<file path="src/rtl/alu_pkg.sv">
// Shared definitions for the digit-serial ALU: opcodes, FSM encoding and
// the per-opcode carry/operand rules used by both the top and the slice.
package alu_pkg;

   localparam logic [2:0] OP_INC = 3'b000;
   localparam logic [2:0] OP_ADD = 3'b001;
   localparam logic [2:0] OP_SUB = 3'b010;
   localparam logic [2:0] OP_DEC = 3'b011;
   localparam logic [2:0] OP_AND = 3'b100;
   localparam logic [2:0] OP_OR  = 3'b101;
   localparam logic [2:0] OP_XOR = 3'b110;
   localparam logic [2:0] OP_NOT = 3'b111;

   typedef enum logic [1:0] {
      S_IDLE = 2'd0,
      S_BUSY = 2'd1,
      S_DONE = 2'd2
   } state_t;

   // Carry fed into digit 0: SUB and INC add one, DEC adds all-ones with no carry.
   function automatic logic init_carry(input logic [2:0] op, input logic cin);
      case (op)
         OP_ADD:         return cin;
         OP_SUB, OP_INC: return 1'b1;
         default:        return 1'b0;
      endcase
   endfunction

   function automatic logic is_arith(input logic [2:0] op);
      return ~op[2];
   endfunction

   // Sign of the B operand as actually presented to the adder.
   function automatic logic b_sign_eff(input logic [2:0] op, input logic b_msb);
      case (op)
         OP_SUB:  return ~b_msb;
         OP_DEC:  return 1'b1;
         OP_INC:  return 1'b0;
         default: return b_msb;
      endcase
   endfunction

endpackage

</file>
<file path="src/rtl/alu_digit_slice.sv">
// Combinational DIGIT-wide ALU slice; all eight operations, carry in/out
// for the arithmetic group, carry_out forced low for logic operations.
module alu_digit_slice
   import alu_pkg::*;
#(
   parameter int DIGIT = 4
) (
   input  logic [DIGIT-1:0] a_d,
   input  logic [DIGIT-1:0] b_d,
   input  logic [2:0]       op,
   input  logic             carry_in,
   output logic [DIGIT-1:0] f_d,
   output logic             carry_out
);

   logic [DIGIT-1:0] b_eff;
   logic [DIGIT:0]   sum;

   always_comb begin
      // NOTE: every output of a combinational block gets a default first, so no path infers a latch.
      b_eff     = b_d;
      sum       = '0;
      f_d       = '0;
      carry_out = 1'b0;

      case (op)
         OP_SUB:  b_eff = ~b_d;
         OP_DEC:  b_eff = '1;
         OP_INC:  b_eff = '0;
         default: b_eff = b_d;
      endcase

      sum = {1'b0, a_d} + {1'b0, b_eff} + {{DIGIT{1'b0}}, carry_in};

      case (op)
         OP_AND: f_d = a_d & b_d;
         OP_OR:  f_d = a_d | b_d;
         OP_XOR: f_d = a_d ^ b_d;
         OP_NOT: f_d = ~a_d;
         default: begin
            f_d       = sum[DIGIT-1:0];
            carry_out = sum[DIGIT];
         end
      endcase
   end

endmodule

</file>
<file path="src/rtl/alu_digit_serial.sv">
// Digit-serial ALU: WIDTH-bit operands processed DIGIT bits per clock, LSB first,
// with valid/ready handshakes. Define ALU_FLAGS_EN to build the {ovf, neg, zero} flags.
module alu_digit_serial
   import alu_pkg::*;
#(
   parameter int WIDTH = 16,
   parameter int DIGIT = 4
) (
   input  logic             clk,
   input  logic             rst,
   input  logic             in_valid,
   output logic             in_ready,
   input  logic [2:0]       op,
   input  logic [WIDTH-1:0] a,
   input  logic [WIDTH-1:0] b,
   input  logic             cin,
   output logic             out_valid,
   input  logic             out_ready,
   output logic [WIDTH-1:0] result,
   output logic             cout,
   output logic [2:0]       flags
);

   localparam int N     = WIDTH / DIGIT;
   localparam int CNT_W = (N > 1) ? $clog2(N) : 1;
   localparam int IDX_W = (WIDTH > 1) ? $clog2(WIDTH) : 1;

   generate
      if (DIGIT < 1 || (WIDTH % DIGIT) != 0) begin : g_bad_params
         $error("alu_digit_serial: WIDTH (%0d) must be a multiple of DIGIT (%0d)", WIDTH, DIGIT);
      end
   endgenerate

   state_t           state, state_nx;
   logic [WIDTH-1:0] a_r, b_r, result_r;
   logic [2:0]       op_r;
   logic             carry_r, cout_r;
   logic [CNT_W-1:0] cnt;
   logic [IDX_W-1:0] base;
   logic             accept, last_digit;
   logic [DIGIT-1:0] f_d;
   logic             carry_out;

   assign in_ready   = (state == S_IDLE);
   assign out_valid  = (state == S_DONE);
   assign accept     = in_valid && in_ready;
   assign last_digit = (cnt == CNT_W'(N - 1));
   assign base       = IDX_W'(int'(cnt) * DIGIT);
   assign result     = result_r;
   assign cout       = cout_r;

   always_ff @(posedge clk) begin
      // NOTE: sequential state uses non-blocking <= so every register sees pre-edge values.
      if (rst) state <= S_IDLE;
      else     state <= state_nx;
   end

   always_comb begin
      state_nx = state;
      case (state)
         S_IDLE:  if (accept)     state_nx = S_BUSY;
         S_BUSY:  if (last_digit) state_nx = S_DONE;
         S_DONE:  if (out_ready)  state_nx = S_IDLE;
         default: state_nx = S_IDLE;
      endcase
   end

   // One shared slice; the digit index selects which operand bits it sees.
   alu_digit_slice #(.DIGIT(DIGIT)) u_slice (
      .a_d       (a_r[base +: DIGIT]),
      .b_d       (b_r[base +: DIGIT]),
      .op        (op_r),
      .carry_in  (carry_r),
      .f_d       (f_d),
      .carry_out (carry_out)
   );

   always_ff @(posedge clk) begin
      if (rst) begin
         a_r      <= '0;
         b_r      <= '0;
         op_r     <= '0;
         result_r <= '0;
         carry_r  <= 1'b0;
         cout_r   <= 1'b0;
         cnt      <= '0;
      end else if (accept) begin
         a_r     <= a;
         b_r     <= b;
         op_r    <= op;
         carry_r <= init_carry(op, cin);
         cnt     <= '0;
      end else if (state == S_BUSY) begin
         result_r[base +: DIGIT] <= f_d;
         carry_r                 <= carry_out;
         cnt                     <= cnt + CNT_W'(1);
         if (last_digit) cout_r <= carry_out;
      end
   end

`ifdef ALU_FLAGS_EN
   logic [WIDTH-1:0] res_nx;
   logic [2:0]       flags_nx, flags_r;
   logic             ovf;

   // Flags are taken from the result as it will look after the final digit lands.
   always_comb begin
      res_nx              = result_r;
      res_nx[base +: DIGIT] = f_d;
      ovf = is_arith(op_r)
            && (a_r[WIDTH-1] == b_sign_eff(op_r, b_r[WIDTH-1]))
            && (res_nx[WIDTH-1] != a_r[WIDTH-1]);
      flags_nx = {ovf, res_nx[WIDTH-1], (res_nx == '0)};
   end

   always_ff @(posedge clk) begin
      if (rst)                                flags_r <= 3'b000;
      else if (state == S_BUSY && last_digit) flags_r <= flags_nx;
   end

   assign flags = flags_r;
`else
   assign flags = 3'b000;
`endif

endmodule

</file>
<file path="config.mk">
export PLATFORM = asap7
export DESIGN_NAME = alu_digit_serial
export DESIGN_NICKNAME = d
export VERILOG_FILES = /design/src/rtl/alu_pkg.sv /design/src/rtl/alu_digit_slice.sv /design/src/rtl/alu_digit_serial.sv
export SDC_FILE = /design/constraint.sdc
export NUM_CORES = 1
export LEC_CHECK = 0
export BUFFER_PORTS_ARGS = -buffer_cell BUFx2_ASAP7_75t_R
export CAP_MARGIN = 40
export CORE_ASPECT_RATIO = 0.6
export CORE_MARGIN = 0.75
export CORE_UTILIZATION = 51
export CORNER = BC
export CTS_CLUSTER_SIZE = 40
export DETAILED_ROUTE_END_ITERATION = 7
export HOLD_SLACK_MARGIN = 10.0
export PLACE_DENSITY = 0.79
export RECOVER_POWER = 100
export SETUP_SLACK_MARGIN = 40.0
export SLEW_MARGIN = 20
export SYNTH_ARGS = -nofsm -noshare
export SYNTH_HDL_FRONTEND = slang
export SYNTH_HIERARCHICAL = 1
export SYNTH_MINIMUM_KEEP_SIZE = 0
export SYNTH_SLANG_ARGS = --single-unit
</file>
<file path="constraint.sdc">
# times in ps, capacitances in fF
create_clock -name clk -period 365 [get_ports clk]
set_input_delay 109.5 -clock clk [delete_from_list [all_inputs] [get_ports clk]]
set_output_delay 109.5 -clock clk [all_outputs]
set_load 2 [all_outputs]
</file>
<file path="asap7_excerpts/config.mk">
# Excerpt of asap7/config.mk
# The design's config.mk overrides what is set with ?=.
export DONT_USE_CELLS          = *x1p*_ASAP7* *xp*_ASAP7*
export DONT_USE_CELLS          += SDF* ICG*
export MIN_ROUTING_LAYER       ?= M2
export MIN_CLK_ROUTING_LAYER   ?= M4
export MAX_ROUTING_LAYER       ?= M7
</file>
<file path="asap7_excerpts/tech.lef">
# Excerpt of asap7/lef/asap7_tech_1x_201209.lef
LAYER M1
  TYPE ROUTING ;
  DIRECTION VERTICAL ;
  PITCH 0.036 ;
  WIDTH 0.018 ;
END M1
LAYER M2
  TYPE ROUTING ;
  DIRECTION HORIZONTAL ;
  WIDTH 0.018 ;
  PITCH 0.045 0.036 ;
END M2
LAYER M3
  TYPE ROUTING ;
  DIRECTION VERTICAL ;
  PITCH 0.036 ;
  WIDTH 0.018 ;
END M3
LAYER M4
  TYPE ROUTING ;
  DIRECTION HORIZONTAL ;
  PITCH 0.048 ;
  WIDTH 0.024 ;
END M4
LAYER M5
  TYPE ROUTING ;
  DIRECTION VERTICAL ;
  PITCH 0.048 ;
  WIDTH 0.024 ;
END M5
LAYER M6
  TYPE ROUTING ;
  DIRECTION HORIZONTAL ;
  PITCH 0.064 ;
  WIDTH 0.032 ;
END M6
LAYER M7
  TYPE ROUTING ;
  DIRECTION VERTICAL ;
  PITCH 0.064 ;
  WIDTH 0.032 ;
  TYPE ROUTING ;
  DIRECTION VERTICAL ;
END M7
# Excerpt of asap7/lef/asap7sc7p5t_28_R_1x_220121a.lef
SITE asap7sc7p5t
  CLASS CORE ;
  SIZE 0.054 BY 0.270 ;
END asap7sc7p5t
</file>
<file path="asap7_excerpts/setRC.tcl">
# Excerpt of asap7/setRC.tcl
# Resistance in kohm and capacitance in fF, per um of wire. Final timing uses extracted values instead.
set_layer_rc -layer M2 -resistance 4.62311E-02 -capacitance 1.84542E-01
set_layer_rc -layer M3 -resistance 3.63251E-02 -capacitance 1.53955E-01
set_layer_rc -layer M4 -resistance 2.03083E-02 -capacitance 1.89434E-01
set_layer_rc -layer M5 -resistance 1.93005E-02 -capacitance 1.71593E-01
set_layer_rc -layer M6 -resistance 1.18619E-02 -capacitance 1.76146E-01
set_layer_rc -layer M7 -resistance 1.25311E-02 -capacitance 1.47030E-01
set_wire_rc -signal -resistance 3.23151E-02 -capacitance 1.73323E-01
set_wire_rc -clock -resistance 5.13971E-02 -capacitance 1.44549E-01
</file>
<file path="asap7_excerpts/cells.lib">
/* An excerpt, not the whole library; the values are those that the flow read. Cells: for some kinds
   of gate, the type with the most instances after synthesis of the first run. It also covers part
   of the worst setup path after layout of the first run. Some of that path's arcs have their delay
   table, with only the index points near the path's slews and loads. Where several tables fit an
   arc's edges, the slowest sets its delay; tables that set no delay on this path are left out.
   Further tables are examples, with their first few index points only. Units and nominal
   conditions, the same in each file, are given once. Everything else is left out. */
/* asap7/lib/NLDM/asap7sc7p5t_AO_RVT_FF_nldm_211120.lib.gz */
library (asap7sc7p5t_AO_RVT_FF_nldm_211120) {
  delay_model : table_lookup;
  capacitive_load_unit (1,ff);
  leakage_power_unit : "1pW";
  time_unit : "1ps";
  voltage_unit : "1V";
  nom_temperature : 0;
  nom_voltage : 0.77;
  operating_conditions (PVT_0P77V_0C) {
    process : 1;
    temperature : 0;
    voltage : 0.77;
  }
  cell (AO21x1_ASAP7_75t_R) {
    area : 0.08748;
    leakage_power () {
      value : 82.0151;
    }
    pin (Y) {
      direction : output;
      function : "(A1 * A2) + (B)";
      max_capacitance : 46.08;
    }
    pin (A1) {
      direction : input;
      capacitance : 0.620008;
      rise_capacitance : 0.620008;
      fall_capacitance : 0.611597;
    }
    pin (A2) {
      direction : input;
      capacitance : 0.634173;
      rise_capacitance : 0.634173;
      fall_capacitance : 0.634001;
    }
    pin (B) {
      direction : input;
      capacitance : 0.634463;
      rise_capacitance : 0.626818;
      fall_capacitance : 0.634463;
    }
  }
}
/* asap7/lib/NLDM/asap7sc7p5t_INVBUF_RVT_FF_nldm_220122.lib.gz */
library (asap7sc7p5t_INVBUF_RVT_FF_nldm_211120) {
  cell (INVx1_ASAP7_75t_R) {
    area : 0.04374;
    leakage_power () {
      value : 32.6162;
    }
    pin (Y) {
      direction : output;
      function : "!A";
      max_capacitance : 46.08;
    }
    pin (A) {
      direction : input;
      capacitance : 0.683716;
      rise_capacitance : 0.683678;
      fall_capacitance : 0.683716;
    }
  }
}
/* asap7/lib/NLDM/asap7sc7p5t_OA_RVT_FF_nldm_211120.lib.gz */
library (asap7sc7p5t_OA_RVT_FF_nldm_211120) {
  lu_table_template (delay_template_7x7_x1) {
    variable_1 : input_net_transition;
    variable_2 : total_output_net_capacitance;
  }
  cell (OA211x2_ASAP7_75t_R) {
    area : 0.11664;
    leakage_power () {
      value : 109.87;
    }
    pin (Y) {
      direction : output;
      function : "(A1 * B * C) + (A2 * B * C)";
      max_capacitance : 92.16;
    }
    pin (A1) {
      direction : input;
      capacitance : 0.541166;
      rise_capacitance : 0.536639;
      fall_capacitance : 0.541166;
    }
    pin (A2) {
      direction : input;
      capacitance : 0.570419;
      rise_capacitance : 0.570067;
      fall_capacitance : 0.570419;
    }
    pin (B) {
      direction : input;
      capacitance : 0.437017;
      rise_capacitance : 0.437017;
      fall_capacitance : 0.430291;
    }
    pin (C) {
      direction : input;
      capacitance : 0.447261;
      rise_capacitance : 0.447261;
      fall_capacitance : 0.439142;
    }
  }
  cell (OA21x2_ASAP7_75t_R) {
    area : 0.10206;
    pin (Y) {
      direction : output;
      function : "(A1 * B) + (A2 * B)";
      max_capacitance : 92.16;
      timing () {
        related_pin : "B";
        timing_sense : positive_unate;
        timing_type : combinational;
        when : "(A1 * A2)";
        cell_fall (delay_template_7x7_x1) {
          index_1 ("10, 20");
          index_2 ("1.44, 2.88, 5.76");
          values ( \
            "14.1352, 16.1933, 19.8461", \
            "17.1927, 19.2881, 22.9558" \
          );
        }
      }
    }
    pin (A1) {
      direction : input;
      capacitance : 0.618357;
      rise_capacitance : 0.61012;
      fall_capacitance : 0.618357;
    }
    pin (A2) {
      direction : input;
      capacitance : 0.64849;
      rise_capacitance : 0.64849;
      fall_capacitance : 0.648421;
    }
    pin (B) {
      direction : input;
      capacitance : 0.636321;
      rise_capacitance : 0.636321;
      fall_capacitance : 0.629252;
    }
  }
}
/* asap7/lib/NLDM/asap7sc7p5t_SIMPLE_RVT_FF_nldm_211120.lib.gz */
library (asap7sc7p5t_SIMPLE_RVT_FF_nldm_250407) {
  lu_table_template (delay_template_7x7) {
    variable_1 : input_net_transition;
    variable_2 : total_output_net_capacitance;
  }
  cell (MAJx2_ASAP7_75t_R) {
    area : 0.13122;
    pin (Y) {
      direction : output;
      function : "(A * B) + (A * C) + (B * C)";
      max_capacitance : 92.16;
      timing () {
        related_pin : "A";
        timing_sense : positive_unate;
        timing_type : combinational;
        when : "(B * !C)";
        cell_fall (delay_template_7x7) {
          index_1 ("20, 40, 80");
          index_2 ("1.44, 2.88");
          values ( \
            "23.2714, 25.7979", \
            "28.4215, 31.0341", \
            "35.6157, 38.3269" \
          );
        }
      }
    }
    pin (A) {
      direction : input;
      capacitance : 0.660089;
      rise_capacitance : 0.660089;
      fall_capacitance : 0.659783;
    }
    pin (B) {
      direction : input;
      capacitance : 1.2507;
      rise_capacitance : 1.23965;
      fall_capacitance : 1.2507;
    }
    pin (C) {
      direction : input;
      capacitance : 1.07706;
      rise_capacitance : 1.07451;
      fall_capacitance : 1.07706;
    }
  }
  cell (NAND2x1_ASAP7_75t_R) {
    area : 0.08748;
    pin (Y) {
      direction : output;
      function : "(!A) + (!B)";
      max_capacitance : 46.08;
      timing () {
        related_pin : "B";
        timing_sense : negative_unate;
        timing_type : combinational;
        cell_fall (delay_template_7x7) {
          index_1 ("10, 20, 40");
          index_2 ("0.72, 1.44, 2.88");
          values ( \
            "6.2146, 8.04685, 11.0664", \
            "7.52647, 9.95867, 13.8238", \
            "9.01385, 12.2779, 17.3905" \
          );
        }
      }
    }
    pin (A) {
      direction : input;
      capacitance : 1.07898;
      rise_capacitance : 1.07898;
      fall_capacitance : 1.04531;
    }
    pin (B) {
      direction : input;
      capacitance : 1.08055;
      rise_capacitance : 1.07894;
      fall_capacitance : 1.08055;
    }
  }
  cell (OR3x1_ASAP7_75t_R) {
    area : 0.08748;
    pin (Y) {
      direction : output;
      function : "(A) + (B) + (C)";
      max_capacitance : 46.08;
      timing () {
        related_pin : "A";
        timing_sense : positive_unate;
        timing_type : combinational;
        cell_fall (delay_template_7x7) {
          index_1 ("5, 10, 20");
          index_2 ("0.72, 1.44, 2.88");
          values ( \
            "17.9991, 20.5635, 24.8166", \
            "19.2306, 21.7854, 26.045", \
            "22.079, 24.6317, 28.8915" \
          );
        }
      }
    }
    pin (A) {
      direction : input;
      capacitance : 0.653695;
      rise_capacitance : 0.653695;
      fall_capacitance : 0.652467;
    }
    pin (B) {
      direction : input;
      capacitance : 0.613187;
      rise_capacitance : 0.60146;
      fall_capacitance : 0.613187;
    }
    pin (C) {
      direction : input;
      capacitance : 0.646268;
      rise_capacitance : 0.633163;
      fall_capacitance : 0.646268;
    }
  }
}
/* asap7/lib/NLDM/asap7sc7p5t_SEQ_RVT_FF_nldm_220123.lib */
library (asap7sc7p5t_SEQ_RVT_FF_nldm_220123) {
  power_lut_template (passive_power_template_7x1) {
    variable_1 : input_transition_time;
  }
  cell (DFFHQNx1_ASAP7_75t_R) {
    area : 0.2916;
    leakage_power () {
      value : 150.698;
    }
    pin (QN) {
      direction : output;
      function : "IQN";
      max_capacitance : 46.08;
    }
    pin (CLK) {
      direction : input;
      capacitance : 0.52201;
      rise_capacitance : 0.517449;
      fall_capacitance : 0.52201;
      internal_power () {
        when : "(!D * !QN)";
        fall_power (passive_power_template_7x1) {
          index_1 ("5, 10, 20");
          values ( \
            "0.729938, 0.724046, 0.718802" \
          );
        }
      }
    }
    pin (D) {
      direction : input;
      capacitance : 0.62135;
      rise_capacitance : 0.62135;
      fall_capacitance : 0.619256;
    }
    ff (IQN,IQNN) {
      clocked_on : "CLK";
      next_state : "!D";
    }
  }
}
</file>
# Use of the excerpt's cells after synthesis of the first run
# cell count total_area_um2
set synth_cell_usage {}
lappend synth_cell_usage {OA211x2 60 6.998}
lappend synth_cell_usage {DFFHQNx1 57 16.621}
lappend synth_cell_usage {INVx1 52 2.274}
lappend synth_cell_usage {AO21x1 44 3.849}
lappend synth_cell_usage {NAND2x1 37 3.237}
lappend synth_cell_usage {OR3x1 12 1.050}
lappend synth_cell_usage {OA21x2 11 1.123}
lappend synth_cell_usage {MAJx2 6 0.787}
lappend synth_cell_usage {{other types (25)} 103 10.585}
lappend synth_cell_usage {{all cells} 382 46.525}

# Worst setup path after layout of the first run, arc by arc
# With extracted wires. A load is pins plus wire; the timer also models wire resistance, so a delay can differ from the table's value at that load.
dict set report layout_launch {
  path_type {reg2reg}
  launch_clk_at_ps 45.3
}
# cell arc edge_in_out input_wire_delay_ps input_transition_ps fanout load_cap_fF cell_delay_ps
set layout_arcs {}
lappend layout_arcs {DFFHQNx1 {CLK to QN} {rise to rise} 0.0 14.7 6 8.05 60.5}
lappend layout_arcs {BUFx12f {A to Y} {rise to rise} 0.5 56.7 25 23.19 24.2}
lappend layout_arcs {NAND2x1 {B to Y} {rise to fall} 5.2 24.9 1 0.51 7.1}
lappend layout_arcs {OA211x2 {B to Y} {fall to fall} 0.0 9.0 1 0.71 25.4}
lappend layout_arcs {AO21x1 {B to Y} {fall to fall} 0.1 9.3 4 3.09 22.3}
lappend layout_arcs {INVx1 {A to Y} {fall to rise} 0.2 19.0 1 1.73 12.1}
lappend layout_arcs {FAx1 {CI to CON} {rise to fall} 0.1 15.3 2 3.17 24.1}
lappend layout_arcs {FAx1 {B to CON} {fall to rise} 0.3 39.0 3 2.26 33.2}
lappend layout_arcs {INVx1 {A to Y} {rise to fall} 0.1 44.2 3 2.29 16.7}
lappend layout_arcs {MAJx2 {A to Y} {fall to fall} 0.3 21.7 1 1.31 23.4}
lappend layout_arcs {MAJx2 {C to Y} {fall to fall} 0.1 9.6 1 0.76 19.5}
lappend layout_arcs {AND2x2 {B to Y} {fall to fall} 0.1 7.5 2 1.35 14.6}
lappend layout_arcs {OR3x1 {A to Y} {fall to fall} 0.1 7.5 1 0.49 17.8}
lappend layout_arcs {OA211x2 {B to Y} {fall to fall} 0.0 8.0 1 0.69 25.0}
lappend layout_arcs {OA21x2 {B to Y} {fall to fall} 0.0 10.5 1 0.72 13.2}
dict set report layout_capture {
  t_arrival_ps 391.7
  required_ps 409.9
  path_slack_ps 18.1
}

==> qor.yml, run 1 <==
run_status:
  status: "finished, final reports clean"
routing:
  first_iter_violations: 83
  top_layer_used: "M5"
  via_per_inst: 7.08
  remaining_drc_errors: 0
  ant_nets: 0
  num_vias: 3469
  first_pass_iters: 4
  wl_m4_um: 105
  wire_per_inst_um: 1.77
  drt-total-wl_um: 869
  wl_m3_um: 354
  wirelength_m2_um: 384
global_route:
  grt_pass1_wl_um: 1440
  grt_max_degree: 37
  grt_usage_pct: 9.15
  grt_overflow_total: 0
  grt_pass1_vias: 3168
die:
  die_h_um: 8.90
  fp.dieArea_um2: 123
  coreArea_um2: 89.8
  io_pins: 62
  chipWidth_um: 13.8
  start_util_pct: 51.8
  std_cell_rows: 27
sta:
  worst_slew_pin_slew_ps: 148
  setup_viol: 0
  slew_violations: 0
  hold_viol_final: 0
  post-route-period-util_pct: 95.0
  relSlewSlack_pct: 53.6
  rsz0062_at_grt: "true"
  layout_min_cycle_time_ps: 347
  fmaxAchievable_mhz: 2880
  skew_ps: 3.17
  setup_tns_ps: 0
logic_synthesis:
  synth_cells: 382
  yosysSeqAreaShare_pct: 35.7
  postSynthAreaPerCell_um2: 0.122
  synth_seq_cells: 57
  netlist_area_um2: 46.5
  synth_warnings: 33
  ys_types: 33
pwr:
  p_per_area_mw_per_mm2: 12100
  peakVddDrop_v: 0.00278
  p_leak_nw: 33.9
cts:
  cts_sinks: 57
  path_clk_slew_ps: 15
  clock_latency_ps: 46
  cts_buffers: 9
  h-tree-depth: 3
  cts_tree: "done"
  root_buffer: "BUFx4"
  ctsHoldBuffers: 0
  clk_path_buf_depth: 2
worst_setup_path:
  worstSetupPathType: "flip-flop to flip-flop"
  reg2reg_depth: 14
  regToRegSetupSlack_ps: 18
  critPathLaunchType: "flip-flop"
  r2r_start: "cnt[1]"
  cp_max_fo: 25
  crit_end: "carry_r"
  crit_arrival_ps: 392
  startpoint: "cnt[1]"
  end_kind: "flip-flop"
  r2r-end: "carry_r"
  required_ps: 410
run:
  max-cap-violations: 0
placement:
  hpwl_um: 626
  io_buffers: 58
  gp_congestion: 0.569
cells_and_area:
  multi_input_area_um2: 24.0
  drive_gt1_share_pct: 42.0
  regArea_um2: 16.6
  syn2layout_area_growth_pct: 12.9
  num-fill-cells: 464
  nets: 474
  antenna-diode-count: 0
  post-route-util_pct: 58.5
hold_path:
  hp-class: "flip-flop to flip-flop"
## cell usage in the layout, fill, tap and decap left out, types with 2 or more instances in the layout
cell type / count
OA211x2: 60
AND2x2: 9
AO31x2: 2
BUFx4f: 3
DFFHQNx1: 57
BUFx2: 64
TIELOx1: 3
NOR2x1: 17
FAx1: 2
AO21x1: 43
OAI21x1: 5
OR4x1: 5
OA21x2: 11
BUFx4: 9
MAJx2: 6
NAND2x1: 38
AND4x1: 6
AND3x1: 5
BUFx3: 9
OR3x1: 13
INVx1: 53
## flip-flops by register name, indices dropped and copies added, names as in the netlist
| register | cells |
|---|---|
| cout | 1 |
| state | 2 |
| b_r | 16 |
| carry_r | 1 |
| cnt | 2 |
| op_r | 3 |
| result | 16 |
| a_r | 16 |
## timing repair
item                                    4_1_cts  5_1_grt
pin swaps                                     9        4
endpoints found under the hold margin         0        0
resized for setup                             2        0
setup buffers                                 3        3
endpoints found under the setup margin        5        5
## synthesized netlist by cell type
master    instances  area [um2]
OR3x2             1       0.102
BUFx3             6       0.525
NOR3x1            1       0.160
OAI21x1           5       0.583
NOR2x1           18        1.57
AOI211x1          1       0.175
OA21x2           11        1.12
AO31x2            2       0.467
AND2x2            8       0.700
NAND2x1          37        3.24
TIELOx1           1      0.0437
AND2x4            1       0.146
DFFHQNx1         57        16.6
OR3x1            12        1.05
XNOR2x2           1       0.160
MAJx2             6       0.787
AO21x1           44        3.85
OR4x1             5       0.510
XNOR2x1           1       0.175
INVx2             2       0.117
AND4x1            6       0.612
BUFx6f            8        1.17
AND3x1            5       0.437
OR2x2             1      0.0875
INVx1            52        2.27
AOI21x1           1       0.117
AOI22x1           1       0.146
NAND2x2           1       0.146
OA31x2            1       0.219
AO22x1            1       0.131
OA211x2          60        7.00
FAx1              2       0.408
BUFx2            23        1.68
## cell families (layout without fill, tap and decap cells)
kind of cell,count (synthesis),count (layout),synth area share [%]
flops,57,57,35.7
other cells,1,3,0.0940
compound gates,127,127,29.7
xor+xnor,2,2,0.721
simple gates,96,96,18.8
buf+inv,91,143,12.4
fa+ha+maj,8,8,2.57
## layer usage
layer	vias to the layer above	GRT usage (%)
M1	1388	-
M2	1776	22.9
M3	260	15.2
M4	45	4.32
M5	0	2.45
M6	0	0
M7	-	0
## through the flow
stage	instance area, um2	power (mW)	cells	hold WS [ps]	setup WS [ps]
2_1_floorplan	47.1	0.403	384	48.4	2.79
3_3_place_gp	50.2	0.417	469	50.1	14.6
3_5_place_dp	50.2	0.418	469	49.7	8.96
4_1_cts	52.6	0.639	487	50.4	28.8
5_1_grt	52.5	0.654	490	51.3	7.79
6_report	52.5	0.638	490	50.4	18.1
## layout make-up
type | count | area share [%]
Clock buffer | 15 | 3.83
Inverter | 54 | 4.52
Multi-Input combinational cell | 233 | 45.8
Sequential cell | 57 | 31.6
Tap cell | 54 | 3.00
Tie cell | 3 | 0.250
Timing Repair Buffer | 74 | 11.0
## worst max-delay path: stages, from the launching register on
cell and delay [ps]:
DFFHQNx1 61, BUFx12f 24, NAND2x1 7, OA211x2 25, AO21x1 22, INVx1 12, FAx1 24, FAx1 33
INVx1 17, MAJx2 23, MAJx2 20, AND2x2 15, OR3x1 18, OA211x2 25, OA21x2 13
## how the worst min path moves through the flow
stage                   start   endpoint  cells after the start
finish              result[7]  result[7]                      2
floorplan           result[6]  result[6]                      2
CTS                 result[5]  result[5]                      2
global placement    result[7]  result[7]                      2
detailed placement  result[7]  result[7]                      2
global route        result[7]  result[7]                      2
## report_power, final
group	switching, mW	internal [mW]	leakage (nW)
Sequential	0.00976	0.255	9.24
Combinational	0.0743	0.0753	23.0
Clock	0.0875	0.136	1.67
Total	0.172	0.467	33.9
Power figures use the tool's default switching activity.
==> run 2: changes to the inputs <==
- CORE_UTILIZATION: 51 -> 61
- PLACE_DENSITY: 0.79 -> 0.88
- clock period: 365 -> 405 ps (I/O delays scaled with it)
==> qor.yml, run 2 (same netlist as run 1, synthesis figures left out) <==
pwr:
  p_int_uw: 418
  comb_power_share_pct: 23.0
  p_per_area_mw_per_mm2: 11100
  peakVddDrop_v: 0.00480
  seqPwrFrac_pct: 41.7
  pwr-share-clk_pct: 35.3
  switching_share_pct: 26.9
  p_leak_nw: 32.9
  p_sw_uw: 154
die:
  coreArea_um2: 72.8
  start_util_pct: 63.9
  chipWidth_um: 12.8
  io_pins: 62
  fp.dieArea_um2: 106
  die_h_um: 8.26
  std_cell_rows: 24
cells_and_area:
  num-fill-cells: 376
  layout_commonest_cell: "BUFx2"
  multi_input_area_um2: 24.0
  final_cells: 477
  antenna-diode-count: 0
  nets: 467
  mostFrequentLayoutCells: "63 x BUFx2, 60 x OA211x2, 57 x DFFHQNx1"
  drive_gt1_share_pct: 40.8
  regArea_um2: 16.6
  syn2layout_area_growth_pct: 10.8
routing:
  wirelength_m2_um: 355
  first_pass_iters: 3
  via_per_inst: 7.33
  num_vias: 3495
  remaining_drc_errors: 0
  drt-total-wl_um: 874
  ant_nets: 0
  wl_m3_um: 386
  first_iter_violations: 104
  wire_per_inst_um: 1.83
  wl_m4_um: 107
cts:
  path_clk_slew_ps: 15
  h-tree-depth: 3
  clock_latency_ps: 45
  cts_buffers: 9
  ctsHoldBuffers: 0
  root_buffer: "BUFx4"
  clk_path_buf_depth: 2
  cts_sinks: 57
  cts_tree: "done"
  ctsResizeCount: 0
hold_path:
  hp-class: "flip-flop to flip-flop"
  hold_start: "result[4]"
sta:
  rsz0062_at_grt: "false"
  relSlewSlack_pct: 49.2
  post-route-period-util_pct: 87.6
  setup_viol: 0
  hold_viol_final: 0
  slew_violations: 0
  layout_min_cycle_time_ps: 355
  worst_slew_pin_slew_ps: 163
  skew_ps: 2.49
  fmaxAchievable_mhz: 2820
  setup_tns_ps: 0
global_route:
  grt_pass1_vias: 3174
  grt_pass1_wl_um: 1410
  grt_usage_pct: 10.5
  grt_overflow_total: 0
  grt_max_degree: 57
worst_setup_path:
  cp_max_fo: 11
  startpoint: "cnt[0]"
  critPathLaunchType: "flip-flop"
  required_ps: 448
  end_kind: "flip-flop"
  crit_chain: "INVx1 -> OA211x2 -> AO21x1 -> OR3x1 -> AND2x2 -> FAx1 -> FAx1 -> BUFx2 -> XNOR2x2 -> NAND2x1 -> OA211x2 -> OA21x2 -> AND2x2 -> OA21x2"
  r2r_start: "cnt[0]"
  crit_arrival_ps: 398
  worstSetupPathType: "flip-flop to flip-flop"
  crit_path_max_incr_delay_ps: 40
  cpMaxStageDelayCell: "DFFHQNx1"
placement:
  hpwl_um: 620
  gp_congestion: 0.532
  io_buffers: 58
  dp_cells: 460
run:
  max-cap-violations: 0
run_status:
  status: "finished, final reports clean"
run 2: changes by cell type in the layout (fill, tap and decap cells not counted), sizes merged:
cell,before,now
BUF,89,82
run 2: path summary, 6_finish.rpt:
check,slack (ps),cells past startpoint,endpoint
setup / recovery,50,14,result[2]
hold / removal,51,2,result[4]
setup reg to reg,50,14,result[2]
hold reg to reg,51,2,result[4]
run 2: repair_timing:
| action | in CTS | in global routing |
|---|---|---|
| pin swaps | 1 | 2 |
| setup buffers | 1 | 1 |
| endpoints found under the setup margin | 3 | 3 |
run 2: through the flow:
stage	total power [mW]	setup WS (ps)	util, %	hold slack (ps)	instance area [um2]
2_1_floorplan	0.363	41.2	-	48.4	46.8
3_5_place_dp	0.376	32.5	68.2	50.1	49.6
4_1_cts	0.573	45.8	71.1	51.0	51.7
5_1_grt	0.587	38.5	70.8	52.6	51.5
6_report	0.572	50.4	70.8	50.9	51.5
3_3_place_gp	0.374	40.4	68.2	50.0	49.6
run 2: layout make-up:
class	instances	share of cell area, %
inverters	54	4.61
well taps	48	2.72
multi-input cells	233	46.5
tie cells	3	0.255
clock buffers	15	3.90
flip-flops and latches	57	32.2
repair buffers	67	9.73
run 2: power groups by stage:
| stage | clock network [mW] | registers [mW] | logic (mW) |
|---|---|---|---|
| after detailed placement | 0 | 0.245 | 0.130 |
| after floorplan | 0 | 0.244 | 0.119 |
| after global placement | 0 | 0.245 | 0.129 |
| final | 0.202 | 0.239 | 0.132 |
| after global routing | 0.210 | 0.239 | 0.138 |
| after CTS | 0.203 | 0.239 | 0.132 |
run 2: worst max-delay path: cells and delay by family, from the launching register on:
family / cells / cell delay (ps)
flip-flops: 1 / 40
adder cells (fa/ha/maj): 2 / 55
XOR/XNOR: 1 / 21
AND/OR/NAND/NOR: 4 / 60
buffers and inverters: 2 / 46
AO/OA/AOI/OAI: 5 / 127
run 2: metal layers:
metal,track usage (%),vias to the layer above,part of all wire [%]
M2,24.4,1828,41
M1,-,1375,-
M5,2.84,0,2.9
M6,0,0,0
M4,4.74,47,12
M7,0,-,0
M3,19.2,245,44
==> run 3: changes to the inputs <==
- CORE_MARGIN: 0.75 -> 1
==> qor.yml, run 3 (same netlist as run 1, synthesis figures left out) <==
worst_setup_path:
  end_kind: "flip-flop"
  critPathLaunchType: "flip-flop"
  worstSetupPathType: "flip-flop to flip-flop"
  crit_arrival_ps: 416
  required_ps: 449
  cp_max_fo: 15
cells_and_area:
  drive_gt1_share_pct: 40.6
  syn2layout_area_growth_pct: 10.8
  layout_commonest_cell: "BUFx2"
  num-fill-cells: 383
  post-route-util_pct: 70.8
  antenna-diode-count: 0
  mostFrequentLayoutCells: "63 x BUFx2, 60 x OA211x2, 57 x DFFHQNx1"
  final_area_um2: 51.6
  nets: 467
sta:
  skew_ps: 2.66
  worst_slew_pin_slew_ps: 150
  setup_tns_ps: 0
  fmaxAchievable_mhz: 2690
  rsz0062_at_grt: "false"
  setup_viol: 0
  hold_viol_final: 0
  relSlewSlack_pct: 53.0
  layout_min_cycle_time_ps: 372
  fin_ws_ps: 32.8
  slew_violations: 0
  post-route-period-util_pct: 91.9
cts:
  root_buffer: "BUFx4"
  clock_latency_ps: 46
  post-cts-setup-buffer-count: 0
  clk_path_buf_depth: 2
  cts_tree: "done"
  cts_buffers: 9
  path_clk_slew_ps: 14
  h-tree-depth: 3
  cts_sinks: 57
die:
  start_util_pct: 63.9
  io_pins: 62
  std_cell_rows: 24
  coreArea_um2: 72.8
  die_h_um: 8.76
  fp.dieArea_um2: 116
  chipWidth_um: 13.3
global_route:
  grt_max_degree: 36
  grt_pass1_wl_um: 1480
  grt_usage_pct: 10.0
  grt_overflow_total: 0
  grt_pass1_vias: 3157
run:
  max-cap-violations: 0
hold_path:
  hp-class: "flip-flop to flip-flop"
routing:
  first_iter_violations: 97
  num_vias: 3442
  ant_nets: 0
  remaining_drc_errors: 0
  wire_per_inst_um: 1.94
  first_pass_iters: 4
  via_per_inst: 7.22
  drt-total-wl_um: 924
placement:
  place_ws_ps: 35.2
  io_buffers: 58
  hpwl_um: 669
  placed_area_um2: 49.7
  gp_congestion: 0.532
run_status:
  status: "finished, final reports clean"
pwr:
  p_leak_nw: 32.8
  p_per_area_mw_per_mm2: 11200
  peakVddDrop_v: 0.00501
  total_power_uw: 579
run 3: layout make-up:
cell class | count | area [um2] | share of cell area (%)
Clock buffer | 15 | 2.08 | 4.04
Multi-Input combinational cell | 233 | 24.0 | 46.5
Tap cell | 48 | 1.40 | 2.71
Tie cell | 3 | 0.131 | 0.255
Inverter | 54 | 2.38 | 4.61
Timing Repair Buffer | 67 | 4.97 | 9.64
Sequential cell | 57 | 16.6 | 32.2
run 3: worst paths after layout:
path | slack, ps | end | depth (start not counted) | start
worst min register to register | 51 | result[4] | 2 | result[4]
worst max register to register | 33 | carry_r | 14 | cnt[1]
worst max-delay path | 33 | carry_r | 14 | cnt[1]
worst min-delay path | 51 | result[4] | 2 | result[4]
run 3: metal layers:
layer | GRT usage, % | wire length, um | vias up | share of wire (%)
M7 | 0 | 0 | - | 0
M2 | 24.3 | 373 | 1825 | 40
M4 | 4.32 | 103 | 44 | 11
M6 | 0 | 0 | 0 | 0
M3 | 17.2 | 413 | 200 | 45
M1 | - | - | 1373 | -
M5 | 3.24 | 34 | 0 | 3.7
run 3: report_power, final:
part	switching [mW]	internal [mW]
logic	0.0664	0.0646
clock network	0.0785	0.131
registers	0.00901	0.230
run 3: worst max-delay path, cell delays in order (launching register included):
cell and delay (ps):
DFFHQNx1 65, BUFx2 38, NAND2x1 8, OA211x2 26
AO21x1 27, OA21x2 19, AO31x2 19, FAx1 30
INVx1 18, MAJx2 24, MAJx2 19, AND2x2 14
OR3x1 19, OA211x2 25, OA21x2 14
run 3: what timing repair did:
action                     in CTS  in global routing
setup endpoints to repair       2                  3
resized for setup               1                  0
hold buffers                    0                  0
pin swaps                       0                  1
run 3: per-stage QoR:
stage,hold WS [ps],instances
after global placement,49.9,462
final,50.9,477
after CTS,50.7,477
after detailed placement,49.8,462
after floorplan,48.4,384
after global routing,51.8,477
